$ cat src/rtl/safecrack_lock_n.sv
// N-button combination-lock controller with runtime code, ms-configured holds.
// Optional consecutive-failure lockout enabled by defining SAFECRACK_LOCKOUT_EN.
module safecrack_lock_n #(
  parameter int unsigned N_BTN     = 3,
  parameter int unsigned CODE_LEN  = 3,
  parameter int unsigned CLK_HZ    = 50_000_000,
  parameter int unsigned ERR_MS    = 3000,
  parameter int unsigned OK_MS     = 5000,
  parameter int unsigned MAX_FAILS = 3,
  parameter int unsigned LOCK_MS   = 30000,
  localparam int unsigned DW       = (N_BTN > 2) ? $clog2(N_BTN) : 1,
  localparam int unsigned FW       = $clog2(MAX_FAILS + 1)
) (
  input  logic                     clk,
  input  logic                     rst,
  input  logic [N_BTN-1:0]         btn_n,
  input  logic [CODE_LEN*DW-1:0]   code_i,
  output logic [CODE_LEN-1:0]      progress,
  output logic                     led_red,
  output logic                     unlocked,
  output logic                     locked_out,
  output logic [FW-1:0]            fail_cnt
);

  localparam int unsigned MS_CYC  = CLK_HZ / 1000;
  localparam int unsigned ERR_CYC = ERR_MS * MS_CYC;
  localparam int unsigned OK_CYC  = OK_MS * MS_CYC;
`ifdef SAFECRACK_LOCKOUT_EN
  localparam int unsigned LOCK_CYC = LOCK_MS * MS_CYC;
  localparam int unsigned MAX_EO   = (ERR_CYC > OK_CYC) ? ERR_CYC : OK_CYC;
  localparam int unsigned MAX_HOLD = (LOCK_CYC > MAX_EO) ? LOCK_CYC : MAX_EO;
`else
  localparam int unsigned MAX_HOLD = (ERR_CYC > OK_CYC) ? ERR_CYC : OK_CYC;
`endif
  localparam int unsigned TW = (MAX_HOLD > 1) ? $clog2(MAX_HOLD) : 1;
  localparam int unsigned PW = (CODE_LEN > 1) ? $clog2(CODE_LEN) : 1;

  // Elaboration-time sanity on parameters, including 32-bit hold overflow.
  if (N_BTN < 2 || CODE_LEN < 1 || MAX_FAILS < 1 || ERR_CYC == 0 || OK_CYC == 0 ||
      64'(ERR_MS) * 64'(MS_CYC) > 64'hFFFF_FFFF ||
      64'(OK_MS) * 64'(MS_CYC) > 64'hFFFF_FFFF ||
      64'(LOCK_MS) * 64'(MS_CYC) > 64'hFFFF_FFFF) begin : g_bad_param
    $error("safecrack_lock_n: illegal parameter combination");
  end

  typedef enum logic [1:0] {
    ST_ENTRY   = 2'd0,
    ST_ERROR   = 2'd1,
    ST_SUCCESS = 2'd2,
    ST_LOCKOUT = 2'd3
  } state_t;

  state_t                    r_state;
  logic [PW-1:0]             r_pos;
  logic [TW-1:0]             r_timer;
  logic [FW-1:0]             r_fail;
  logic [N_BTN-1:0]          r_btn_prev;
  logic [CODE_LEN*DW-1:0]    r_code_q;

  logic [N_BTN-1:0]          w_btn_pos;
  logic [N_BTN-1:0]          w_edge;
  logic                      w_any_edge;
  logic [DW-1:0]             w_exp_digit;
  logic [N_BTN-1:0]          w_exp_onehot;
  logic                      w_hit;
  logic                      w_last;
  logic [FW-1:0]             w_fail_inc;
  logic [CODE_LEN-1:0]       w_prog_dec;

  assign w_btn_pos  = ~btn_n;
  assign w_edge     = w_btn_pos & ~r_btn_prev;
  assign w_any_edge = |w_edge;
  assign w_last     = (r_pos == PW'(CODE_LEN - 1));
  assign w_fail_inc = (r_fail == FW'(MAX_FAILS)) ? r_fail : r_fail + FW'(1);

  // Digit 0 tracks code_i live; later digits come from the snapshot.
  always_comb begin
    w_exp_digit = code_i[DW-1:0];
    for (int k = 0; k < CODE_LEN; k++) begin
      if (r_pos == PW'(k)) w_exp_digit = r_code_q[k*DW +: DW];
    end
    if (r_pos == '0) w_exp_digit = code_i[DW-1:0];
  end

  // Out-of-range digit indices decode to zero, so any edge then fails.
  always_comb begin
    w_exp_onehot = '0;
    for (int i = 0; i < N_BTN; i++) begin
      w_exp_onehot[i] = (w_exp_digit == DW'(i));
    end
  end

  assign w_hit = (w_edge == w_exp_onehot);

  always_comb begin
    w_prog_dec = '0;
    if (r_state == ST_SUCCESS) begin
      w_prog_dec = '1;
    end else if (r_state == ST_ENTRY) begin
      for (int i = 0; i < CODE_LEN; i++) begin
        w_prog_dec[i] = (r_pos > PW'(i));
      end
    end
  end

  // State machine; outputs are registered decodes of the current state.
  always_ff @(posedge clk) begin
    if (rst) begin
      r_state    <= ST_ENTRY;
      r_pos      <= '0;
      r_timer    <= '0;
      r_fail     <= '0;
      r_btn_prev <= '0;
      r_code_q   <= '0;
      progress   <= '0;
      led_red    <= 1'b0;
      unlocked   <= 1'b0;
      fail_cnt   <= '0;
`ifdef SAFECRACK_LOCKOUT_EN
      locked_out <= 1'b0;
`endif
    end else begin
      r_btn_prev <= w_btn_pos;
      progress   <= w_prog_dec;
      led_red    <= (r_state == ST_ERROR) || (r_state == ST_LOCKOUT);
      unlocked   <= (r_state == ST_SUCCESS);
      fail_cnt   <= r_fail;
`ifdef SAFECRACK_LOCKOUT_EN
      locked_out <= (r_state == ST_LOCKOUT);
`endif
      case (r_state)
        ST_ENTRY: begin
          if (r_pos == '0) r_code_q <= code_i;
          if (w_any_edge) begin
            if (w_hit) begin
              if (w_last) begin
                r_state <= ST_SUCCESS;
                r_pos   <= '0;
                r_fail  <= '0;
                r_timer <= TW'(OK_CYC - 1);
              end else begin
                r_pos <= r_pos + PW'(1);
              end
            end else begin
              r_pos  <= '0;
              r_fail <= w_fail_inc;
`ifdef SAFECRACK_LOCKOUT_EN
              if (w_fail_inc == FW'(MAX_FAILS)) begin
                r_state <= ST_LOCKOUT;
                r_timer <= TW'(LOCK_CYC - 1);
              end else begin
                r_state <= ST_ERROR;
                r_timer <= TW'(ERR_CYC - 1);
              end
`else
              r_state <= ST_ERROR;
              r_timer <= TW'(ERR_CYC - 1);
`endif
            end
          end
        end
        default: begin
          // Hold states ignore buttons and count down to ENTRY.
          if (r_timer == '0) begin
            r_state <= ST_ENTRY;
            r_pos   <= '0;
`ifdef SAFECRACK_LOCKOUT_EN
            if (r_state == ST_LOCKOUT) r_fail <= '0;
`endif
          end else begin
            r_timer <= r_timer - TW'(1);
          end
        end
      endcase
    end
  end

`ifndef SAFECRACK_LOCKOUT_EN
  assign locked_out = 1'b0;
`endif

endmodule

$ cat config.mk
export PLATFORM = asap7
export DESIGN_NAME = safecrack_lock_n
export DESIGN_NICKNAME = d
export VERILOG_FILES = /design/src/rtl/safecrack_lock_n.sv
export SDC_FILE = /design/constraint.sdc
export NUM_CORES = 1
export LEC_CHECK = 0
export BUFFER_PORTS_ARGS = -buffer_cell BUFx2_ASAP7_75t_R
export CAP_MARGIN = 15
export CORE_ASPECT_RATIO = 1.4
export CORE_MARGIN = 1.2
export CORE_UTILIZATION = 44
export CORNER = TC
export CTS_BUF_LIST = BUFx4_ASAP7_75t_R BUFx8_ASAP7_75t_R BUFx16f_ASAP7_75t_R
export DETAILED_ROUTE_END_ITERATION = 10
export PLACE_DENSITY = 0.69
export SYNTH_ARGS = -nofsm -noshare
export SYNTH_HDL_FRONTEND = slang
export SYNTH_SLANG_ARGS = --single-unit
$ cat constraint.sdc
# times in ps, capacitances in fF
create_clock -name clk -period 400 [get_ports clk]
set_input_delay 80 -clock clk [delete_from_list [all_inputs] [get_ports clk]]
set_output_delay 80 -clock clk [all_outputs]
set_load 3 [all_outputs]
==> flow_summary.ini, run 1 <==
[worst_setup_path]
cp.arrival_ps = 419
worstSetupEndpointType = flop
cp.required_ps = 444
start_kind = flop
path_max_fanout = 20
path_class = flop to flop
ff2ff_setup_slack_ps = 26

[sta]
hold_viol = 0
fin_crit_sh_pct = 93.6
drv_slew = 0
rsz0062_at_grt = no
setup_viol = 0
clock_skew_ps = 4.29
setup_tns_ps = 0
fmax_mhz = 2670
tightest_slew_ps = 144
slew_headroom_pct = 55.1
period_needed_ps = 374

[outcome]
outcome = complete, no violations

[clock_network]
cts_tree = built
cts_setup_buffers = 0
clk_latency_ps = 59
cts-resized-gates = 0
root_buffer = BUFx4
clkTransAtPathRegs_ps = 26
cts_hold_buf = 0
htree_levels = 2
clk_path_buf_depth = 2
clock_sinks = 48
cts_made_buffers = 5

[logic_synthesis]
syn_area_per_cell_um2 = 0.124
synth_flop_cell = DFFHQNx1
synth_seq_cells = 48
syn_area_um2 = 40.9
async_flop_share_pct = 0
syn-num-nets = 342
synth_seq_area_share_pct = 34.2
yosysUniqueCellTypes = 35
yosys_warnings = 1
syn_inst = 331

[grt]
grt_first_pass_wirelength_mm = 1.26
grt_pass1_vias = 2799
grt_overflow = 0
grt_start_max_net_pins = 33
grt_use_total_pct = 6.48

[layout]
n_fill_cell = 485
syn_to_final_growth_pct = 10.7
drive_gt1_share_pct = 27.7
antenna_cells = 0
layout_common_cells = DFFHQNx1 (48), NAND2x1 (34), INVx1 (33), AO21x1 (26)
final_common_cell = DFFHQNx1
nets = 360

[floorplan]
io_pins = 19
rows = 41
core_area_um2 = 89.7
die-area_um2 = 146
start_util_pct = 45.6
dieWidth_um = 10.5
die_y_um = 13.8

[detailed_routing]
first_pass_iters = 4
wire_per_inst_um = 1.76
route.detailed.drc = 0
wl_m3_um = 409
drtIter0Drc = 72
wl_m2_um = 293
antenna_left = 0
drt_wl_total_um = 761
route.m4.wl_um = 38
viasPerCell = 6.81
dr_total_vias = 2944

[power]
p_int_w = 0.000360
ir_drop_v = 0.00351
power.share.switching_pct = 37.3
combPwrFrac_pct = 43.4
pwr_density_cell_nw_per_um2 = 12700
p_clk_share_pct = 17.1
p_sw_w = 0.000214
p_seq_share_pct = 39.5
p_leak_nw = 37.2
power_w = 0.000574

[placed_design]
io_buffers = 17
place_hpwl_um = 554
place.gp.congestion = 0.545

[min_path]
hp-class = input port to flop

[flow_run]
maxCapViolCount = 0
[critical path: stages, from the launching register on]
cell and delay (ps):
DFFHQNx1 67, AND3x2 43, AND3x1 34, AND3x1 37, AND3x1 33, AO21x1 26, BUFx6f 27, OAI21x1 30
OR4x1 45, AOI21x1 13
[power by group through the flow]
stage | sequential, W | clock (W) | combinational (W)
floorplan | 0.000230 | 0 | 0.000216
global placement | 0.000233 | 0 | 0.000247
detailed placement | 0.000234 | 0 | 0.000247
CTS | 0.000227 | 0.0000994 | 0.000248
global route | 0.000229 | 0.000103 | 0.000259
finish | 0.000227 | 0.0000984 | 0.000249
[cells in the mapped netlist (3+ instances only)]
cell type	instances	area share, %
AND2x2	11	2.4
AND3x1	15	3.2
AND4x1	13	3.2
AO21x1	26	5.6
AO32x1	6	1.7
AOI211x1	5	2.1
AOI21x1	16	4.6
AOI221x1	3	1.5
BUFx2	15	2.7
DFFHQNx1	48	34
INVx1	33	3.5
NAND2x1	34	7.3
NOR2x1	20	4.3
OA211x2	20	5.7
OA21x2	13	3.2
OAI21x1	5	1.4
OR2x2	4	0.86
OR3x1	17	3.6
OR4x1	3	0.75
[flip-flops by register name, summed over array words and instances (netlist names)]
name	cells
fail_cnt	2
led_red	1
progress	3
r_btn_prev	3
r_code_q	4
r_fail	2
r_pos	2
r_state	2
r_timer	28
unlocked	1
[path summary, 6_finish.rpt]
check	from	endpoint	cells past startpoint
min reg2reg	r_timer[27]$_SDFFE_PP0P_	r_timer[27]$_SDFFE_PP0P_	1
min	btn_n[2]	r_btn_prev[2]$_SDFF_PP0_	2
max	r_timer[21]$_SDFFE_PP0P_	r_pos[1]$_SDFFE_PP0P_	9
max reg2reg	r_timer[21]$_SDFFE_PP0P_	r_pos[1]$_SDFFE_PP0P_	9
[metrics by stage]
stage	instances	hold WS, ps	util [%]	area [um2]	worst slack, ps
after floorplan	331	56.2	-	40.9	41.6
after global placement	424	58.5	49.2	44.1	21.0
after detailed placement	424	58.4	49.2	44.1	19.3
after CTS	432	30.5	50.5	45.3	28.4
after global routing	432	29.3	50.5	45.3	12.3
final	432	31.5	50.5	45.3	25.5
[layout make-up]
class / count / area (um2) / share of cell area [%]
multi-input cells: 228 / 23.7 / 52.4
well taps: 82 / 2.39 / 5.28
tie cells: 1 / 0.0437 / 0.0966
clock buffers: 8 / 1.11 / 2.45
flip-flops and latches: 48 / 14.0 / 30.9
inverters: 35 / 1.56 / 3.45
repair buffers: 30 / 2.43 / 5.38
[routing by layer]
layer / global-route usage, % / part of all wire [%] / vias to the layer above
M5: 2.00 / 2.6 / 0
M4: 1.44 / 5.0 / 16
M2: 13.2 / 39 / 1628
M1: - / - / 1197
M6: 0 / 0 / 0
M3: 14.5 / 54 / 103
M7: 0 / 0 / -
[logic make-up (layout without fill, tap and decap cells)]
| family | Yosys count | in the layout | share of synthesized area (%) |
|---|---|---|---|
| AO/OA/AOI/OAI | 100 | 100 | 28.5 |
| AND/OR/NAND/NOR | 125 | 125 | 28.4 |
| flip-flops | 48 | 48 | 34.2 |
| other | 1 | 1 | 0.107 |
| XOR/XNOR | 3 | 3 | 1.18 |
| buffers and inverters | 54 | 73 | 7.63 |
(Power assumes the default switching activity.)
==> inputs of run 2 (changes only) <==
--- a/config.mk
+++ b/config.mk
@@ -13,6 +13,7 @@
 export CORNER = TC
 export CTS_BUF_LIST = BUFx4_ASAP7_75t_R BUFx8_ASAP7_75t_R BUFx16f_ASAP7_75t_R
 export DETAILED_ROUTE_END_ITERATION = 10
+export MAX_ROUTING_LAYER = M5
 export PLACE_DENSITY = 0.69
 export SYNTH_ARGS = -nofsm -noshare
 export SYNTH_HDL_FRONTEND = slang
==> constraint.sdc (replaced) <==
# times in ps, capacitances in fF
create_clock -name clk -period 400 [get_ports clk]
set_input_delay 80 -clock clk [delete_from_list [all_inputs] [get_ports clk]]
set_output_delay 80 -clock clk [all_outputs]
set_load 10 [all_outputs]
==> run 2 against run 1 <==
Worst hold slack got worse by 0.14 ps. Sequential share of layout area is the same. Sequential power hardly changed. Die area did not move. Power is 0.95% higher. Highest routed layer unchanged.
==> flow_summary.ini, run 2 (synthesized netlist as in run 1, its figures left out) <==
[worst_setup_path]
cp.required_ps = 456
path_max_fanout = 11
cp_cell_sequence = AND3x2 > AND3x1 > AND3x1 > AND3x1 > AOI21x1 > BUFx3 > AND4x1 > AO21x1 > AO32x1
cp.arrival_ps = 430
crit_buf_inv = 1
critPathSlowestCell = DFFHQNx1
crit_path_frequent_cell = AND3x1
path_class = flop to flop
worst_path_largest_cell_delay_ps = 66
crit_family = simple AND/OR/NAND/NOR gates
start_kind = flop
worstSetupEndpointType = flop

[layout]
syn_to_final_growth_pct = 10.7
postLayoutCellArea_um2 = 45.3
antenna_cells = 0
final_cells = 432
nets = 360
fin_util_pct = 50.5
reg_top3 = r_timer (28), r_code_q (4)
final_common_cell = DFFHQNx1
n_fill_cell = 465
top_register = r_timer
layout_common_cells = DFFHQNx1 (48), NAND2x1 (34), INVx1 (33), AO21x1 (26)
drive_gt1_share_pct = 27.7
largest_register_ffs = 28

[grt]
grt_pass1_vias = 2742
grtUsagem2_pct = 13.5
use_m4_pct = 1.47
grt-busiest-layer = M3
grt_overflow = 0
grt_use_total_pct = 8.37
grt_start_max_net_pins = 33
grt_first_pass_wirelength_mm = 1.23
grt_util_m3_pct = 14.1

[sta]
drv_slew = 0
rsz0062_at_grt = no
setup_tns_ps = 0
hold_slack_ps = 31.3
hold_viol = 0
fmax_mhz = 2670
clock_skew_ps = 4.56
fin_crit_sh_pct = 93.5
period_needed_ps = 374
setup_viol = 0
slew_headroom_pct = 53.7
tightest_slew_ps = 148

[power]
p_leak_nw = 37.2
pwr_density_cell_nw_per_um2 = 12800
ir_drop_v = 0.00356

[clock_network]
clkTransAtPathRegs_ps = 26
htree_levels = 2
root_buffer = BUFx4
clk_path_buf_depth = 2
clock_sinks = 48
cts_setup_buffers = 0
cts_tree = built
cts-resized-gates = 0
clk_latency_ps = 59
cts_made_buffers = 5
cts_hold_buf = 0

[detailed_routing]
wire_per_inst_um = 1.75
antenna_left = 0
drtIter0Drc = 68
dr_total_vias = 2970
viasPerCell = 6.88
route.detailed.drc = 0
first_pass_iters = 3
drt_wl_total_um = 756

[floorplan]
dieWidth_um = 10.5
rows = 41
die_y_um = 13.8
io_pins = 19
core_area_um2 = 89.7
start_util_pct = 45.6
die-area_um2 = 146

[placed_design]
placed_cell_area_um2 = 44.1
io_buffers = 17
dp.cells = 424
place_hpwl_um = 546
place.gp.congestion = 0.594

[outcome]
outcome = complete, no violations

[flow_run]
maxCapViolCount = 0

[min_path]
hp-class = input port to flop
-- run 2: layer usage --
metal	vias up	part of all wire [%]	routed length (um)
M2	1656	39	297
M6	0	0	0
M1	1197	-	-
M5	0	2.5	19
M3	98	53	399
M4	19	5.2	39
M7	-	0	0
-- run 2: worst paths after layout --
check | start | endpoint | slack, ps | cells past startpoint
setup reg to reg | r_timer[21]$_SDFFE_PP0P_ | r_timer[8]$_SDFFE_PP0P_ | 26 | 9
hold / removal | btn_n[2] | r_btn_prev[2]$_SDFF_PP0_ | 31 | 2
hold reg to reg | r_timer[27]$_SDFFE_PP0P_ | r_timer[27]$_SDFFE_PP0P_ | 58 | 1
setup / recovery | r_timer[21]$_SDFFE_PP0P_ | r_timer[8]$_SDFFE_PP0P_ | 26 | 9
-- run 2: worst register-to-register path: stages, from the launching register on --
cell      delay, ps
DFFHQNx1         66
AND3x2           42
AND3x1           34
AND3x1           38
AND3x1           34
AOI21x1          38
BUFx3            41
AND4x1           25
AO21x1           24
AO32x1           30
-- run 2: layout make-up --
type	instances	area, um2	area share, %
clock buffer	8	1.11	2.45
inverter	35	1.56	3.45
multi-input combinational	228	23.7	52.4
sequential	48	14.0	30.9
tap	82	2.39	5.28
tie	1	0.0437	0.0966
timing repair buffer	30	2.43	5.38
-- run 2: metrics by stage --
stage,setup slack [ps],power [W]
CTS,28.7,0.000580
global route,12.3,0.000598
floorplan,41.6,0.000451
detailed placement,19.7,0.000486
finish,25.9,0.000579
global placement,21.1,0.000485
-- run 2: where the power goes --
part	internal [W]	switching [W]	total, W
sequential	0.000195	0.0000324	0.000227
combinational	0.000113	0.000140	0.000253
clock	0.0000523	0.0000469	0.0000992
total	0.000360	0.000220	0.000579
==> inputs of run 3 (changes only) <==
==> constraint.sdc (replaced) <==
# times in ps, capacitances in fF
create_clock -name clk -period 460 [get_ports clk]
set_input_delay 92 -clock clk [delete_from_list [all_inputs] [get_ports clk]]
set_output_delay 92 -clock clk [all_outputs]
set_load 10 [all_outputs]
==> run 3 against run 2 <==
Cell count fell by 2.1%. First-iteration DRC count fell by 26%. Global-route usage fell by 0.14 points. Final area fell by 1.9%. Clock-buffer cell count did not move. Setup slack improved by 28 ps. Largest cell class unchanged. Worst hold slack improved by 12 ps. Sequential share of layout area rose by 0.59 points. Sequential power fell by 11%. Non-clock buffer count fell by 9.
==> flow_summary.ini, run 3 (synthesized netlist as in run 1, its figures left out) <==
[outcome]
outcome = complete, no violations

[layout]
final_common_cell = DFFHQNx1
largest_register_ffs = 28
n_fill_cell = 494
layout_common_cells = DFFHQNx1 (48), NAND2x1 (34), INVx1 (33), AO21x1 (26)
fin_util_pct = 49.5
syn_to_final_growth_pct = 8.63
nets = 351
reg_top3 = r_timer (28), r_code_q (4)
top_register = r_timer
drive_gt1_share_pct = 25.8
antenna_cells = 0

[detailed_routing]
route.detailed.drc = 0
antenna_left = 0
dr_total_vias = 2861
wire_per_inst_um = 1.76
drtIter0Drc = 50
viasPerCell = 6.76
drt_wl_total_um = 743
first_pass_iters = 4

[clock_network]
cts_setup_buffers = 0
clock_sinks = 48
clkTransAtPathRegs_ps = 27
clk_path_buf_depth = 2
cts_hold_buf = 0
cts_made_buffers = 5
root_buffer = BUFx4
cts_tree = built
cts-resized-gates = 0
clk_latency_ps = 59
htree_levels = 2

[grt]
grt_pass1_vias = 2694
grt_overflow = 0
grt_use_total_pct = 8.24
grt_first_pass_wirelength_mm = 1.22
grt_start_max_net_pins = 33

[floorplan]
rows = 41
die_y_um = 13.8
core_area_um2 = 89.7
io_pins = 19
start_util_pct = 45.6
dieWidth_um = 10.5
die-area_um2 = 146

[placed_design]
place_hpwl_um = 530
place.gp.congestion = 0.579
io_buffers = 17

[worst_setup_path]
worstSetupEndpointType = flop
worst_path_largest_cell_delay_ps = 96
path_max_fanout = 15
cp.required_ps = 514
start_kind = flop
critPathSlowestCell = DFFHQNx1
path_class = flop to flop
cp_cell_sequence = AND2x2 > OR3x1 > OA31x2 > OR5x1 > NAND2x1 > OAI21x1 > AO21x2 > OA211x2
cp.arrival_ps = 460

[sta]
tightest_slew_ps = 149
slew_headroom_pct = 53.4
drv_slew = 0
hold_viol = 0
period_needed_ps = 406
fin_crit_sh_pct = 88.3
clock_skew_ps = 4.23
hold_slack_ps = 43.3
fmax_mhz = 2460
rsz0062_at_grt = no
setup_viol = 0
setup_tns_ps = 0

[power]
ir_drop_v = 0.00287
p_leak_nw = 35.7
pwr_density_cell_nw_per_um2 = 11100

[flow_run]
maxCapViolCount = 0

[min_path]
hp-class = input port to flop
[run 3: changes by cell type in the layout (fill, tap and decap cells not counted)]
cell and change:
BUFx3 -8, BUFx6f -1
[run 3: critical path, delay by kind of cell (launching register included)]
kind | cells | cell delay (ps)
AOI/OAI and AO/OA | 4 | 152
and+or+nand+nor | 4 | 152
DFF | 1 | 96
[run 3: through the flow]
| stage | power [W] | worst slack [ps] | cell area [um2] | instances |
|---|---|---|---|---|
| final | 0.000494 | 53.9 | 44.4 | 423 |
| after global routing | 0.000511 | 37.0 | 44.4 | 423 |
| after CTS | 0.000495 | 56.0 | 44.4 | 423 |
| after detailed placement | 0.000413 | 54.3 | 43.3 | 415 |
| after global placement | 0.000411 | 58.5 | 43.3 | 415 |
| after floorplan | 0.000392 | 89.6 | 40.9 | 331 |
[run 3: routing by layer]
layer / track usage [%] / part of all wire [%] / wire length, um
M2: 13.8 / 40 / 296
M3: 13.3 / 52 / 387
M4: 1.44 / 5.5 / 41
M5: 1.98 / 2.4 / 18
M6: - / 0 / 0
M7: - / 0 / 0
[run 3: path summary, 6_finish.rpt]
| path | start | to | slack [ps] | cells after the start |
|---|---|---|---|---|
| max | r_pos[1]$_SDFFE_PP0P_ | r_timer[23]$_SDFFE_PP0P_ | 54 | 8 |
| min | btn_n[2] | r_btn_prev[2]$_SDFF_PP0_ | 43 | 2 |
| max reg2reg | r_pos[1]$_SDFFE_PP0P_ | r_timer[23]$_SDFFE_PP0P_ | 54 | 8 |
| min reg2reg | r_timer[27]$_SDFFE_PP0P_ | r_timer[27]$_SDFFE_PP0P_ | 59 | 1 |
[run 3: cell type report]
type	instances	area [um2]	area share, %
Tie cell	1	0.0437	0.0985
Multi-Input combinational cell	228	23.7	53.4
Inverter	35	1.56	3.51
Sequential cell	48	14.0	31.5
Tap cell	82	2.39	5.38
Clock buffer	8	1.11	2.50
Timing Repair Buffer	21	1.59	3.58
[run 3: power by group]
part / leakage, nW / switching, W / total, W / internal, W
logic: 23.4 / 0.000117 / 0.000208 / 0.0000911
clock network: 1.47 / 0.0000401 / 0.0000856 / 0.0000455
registers: 10.8 / 0.0000316 / 0.000201 / 0.000169
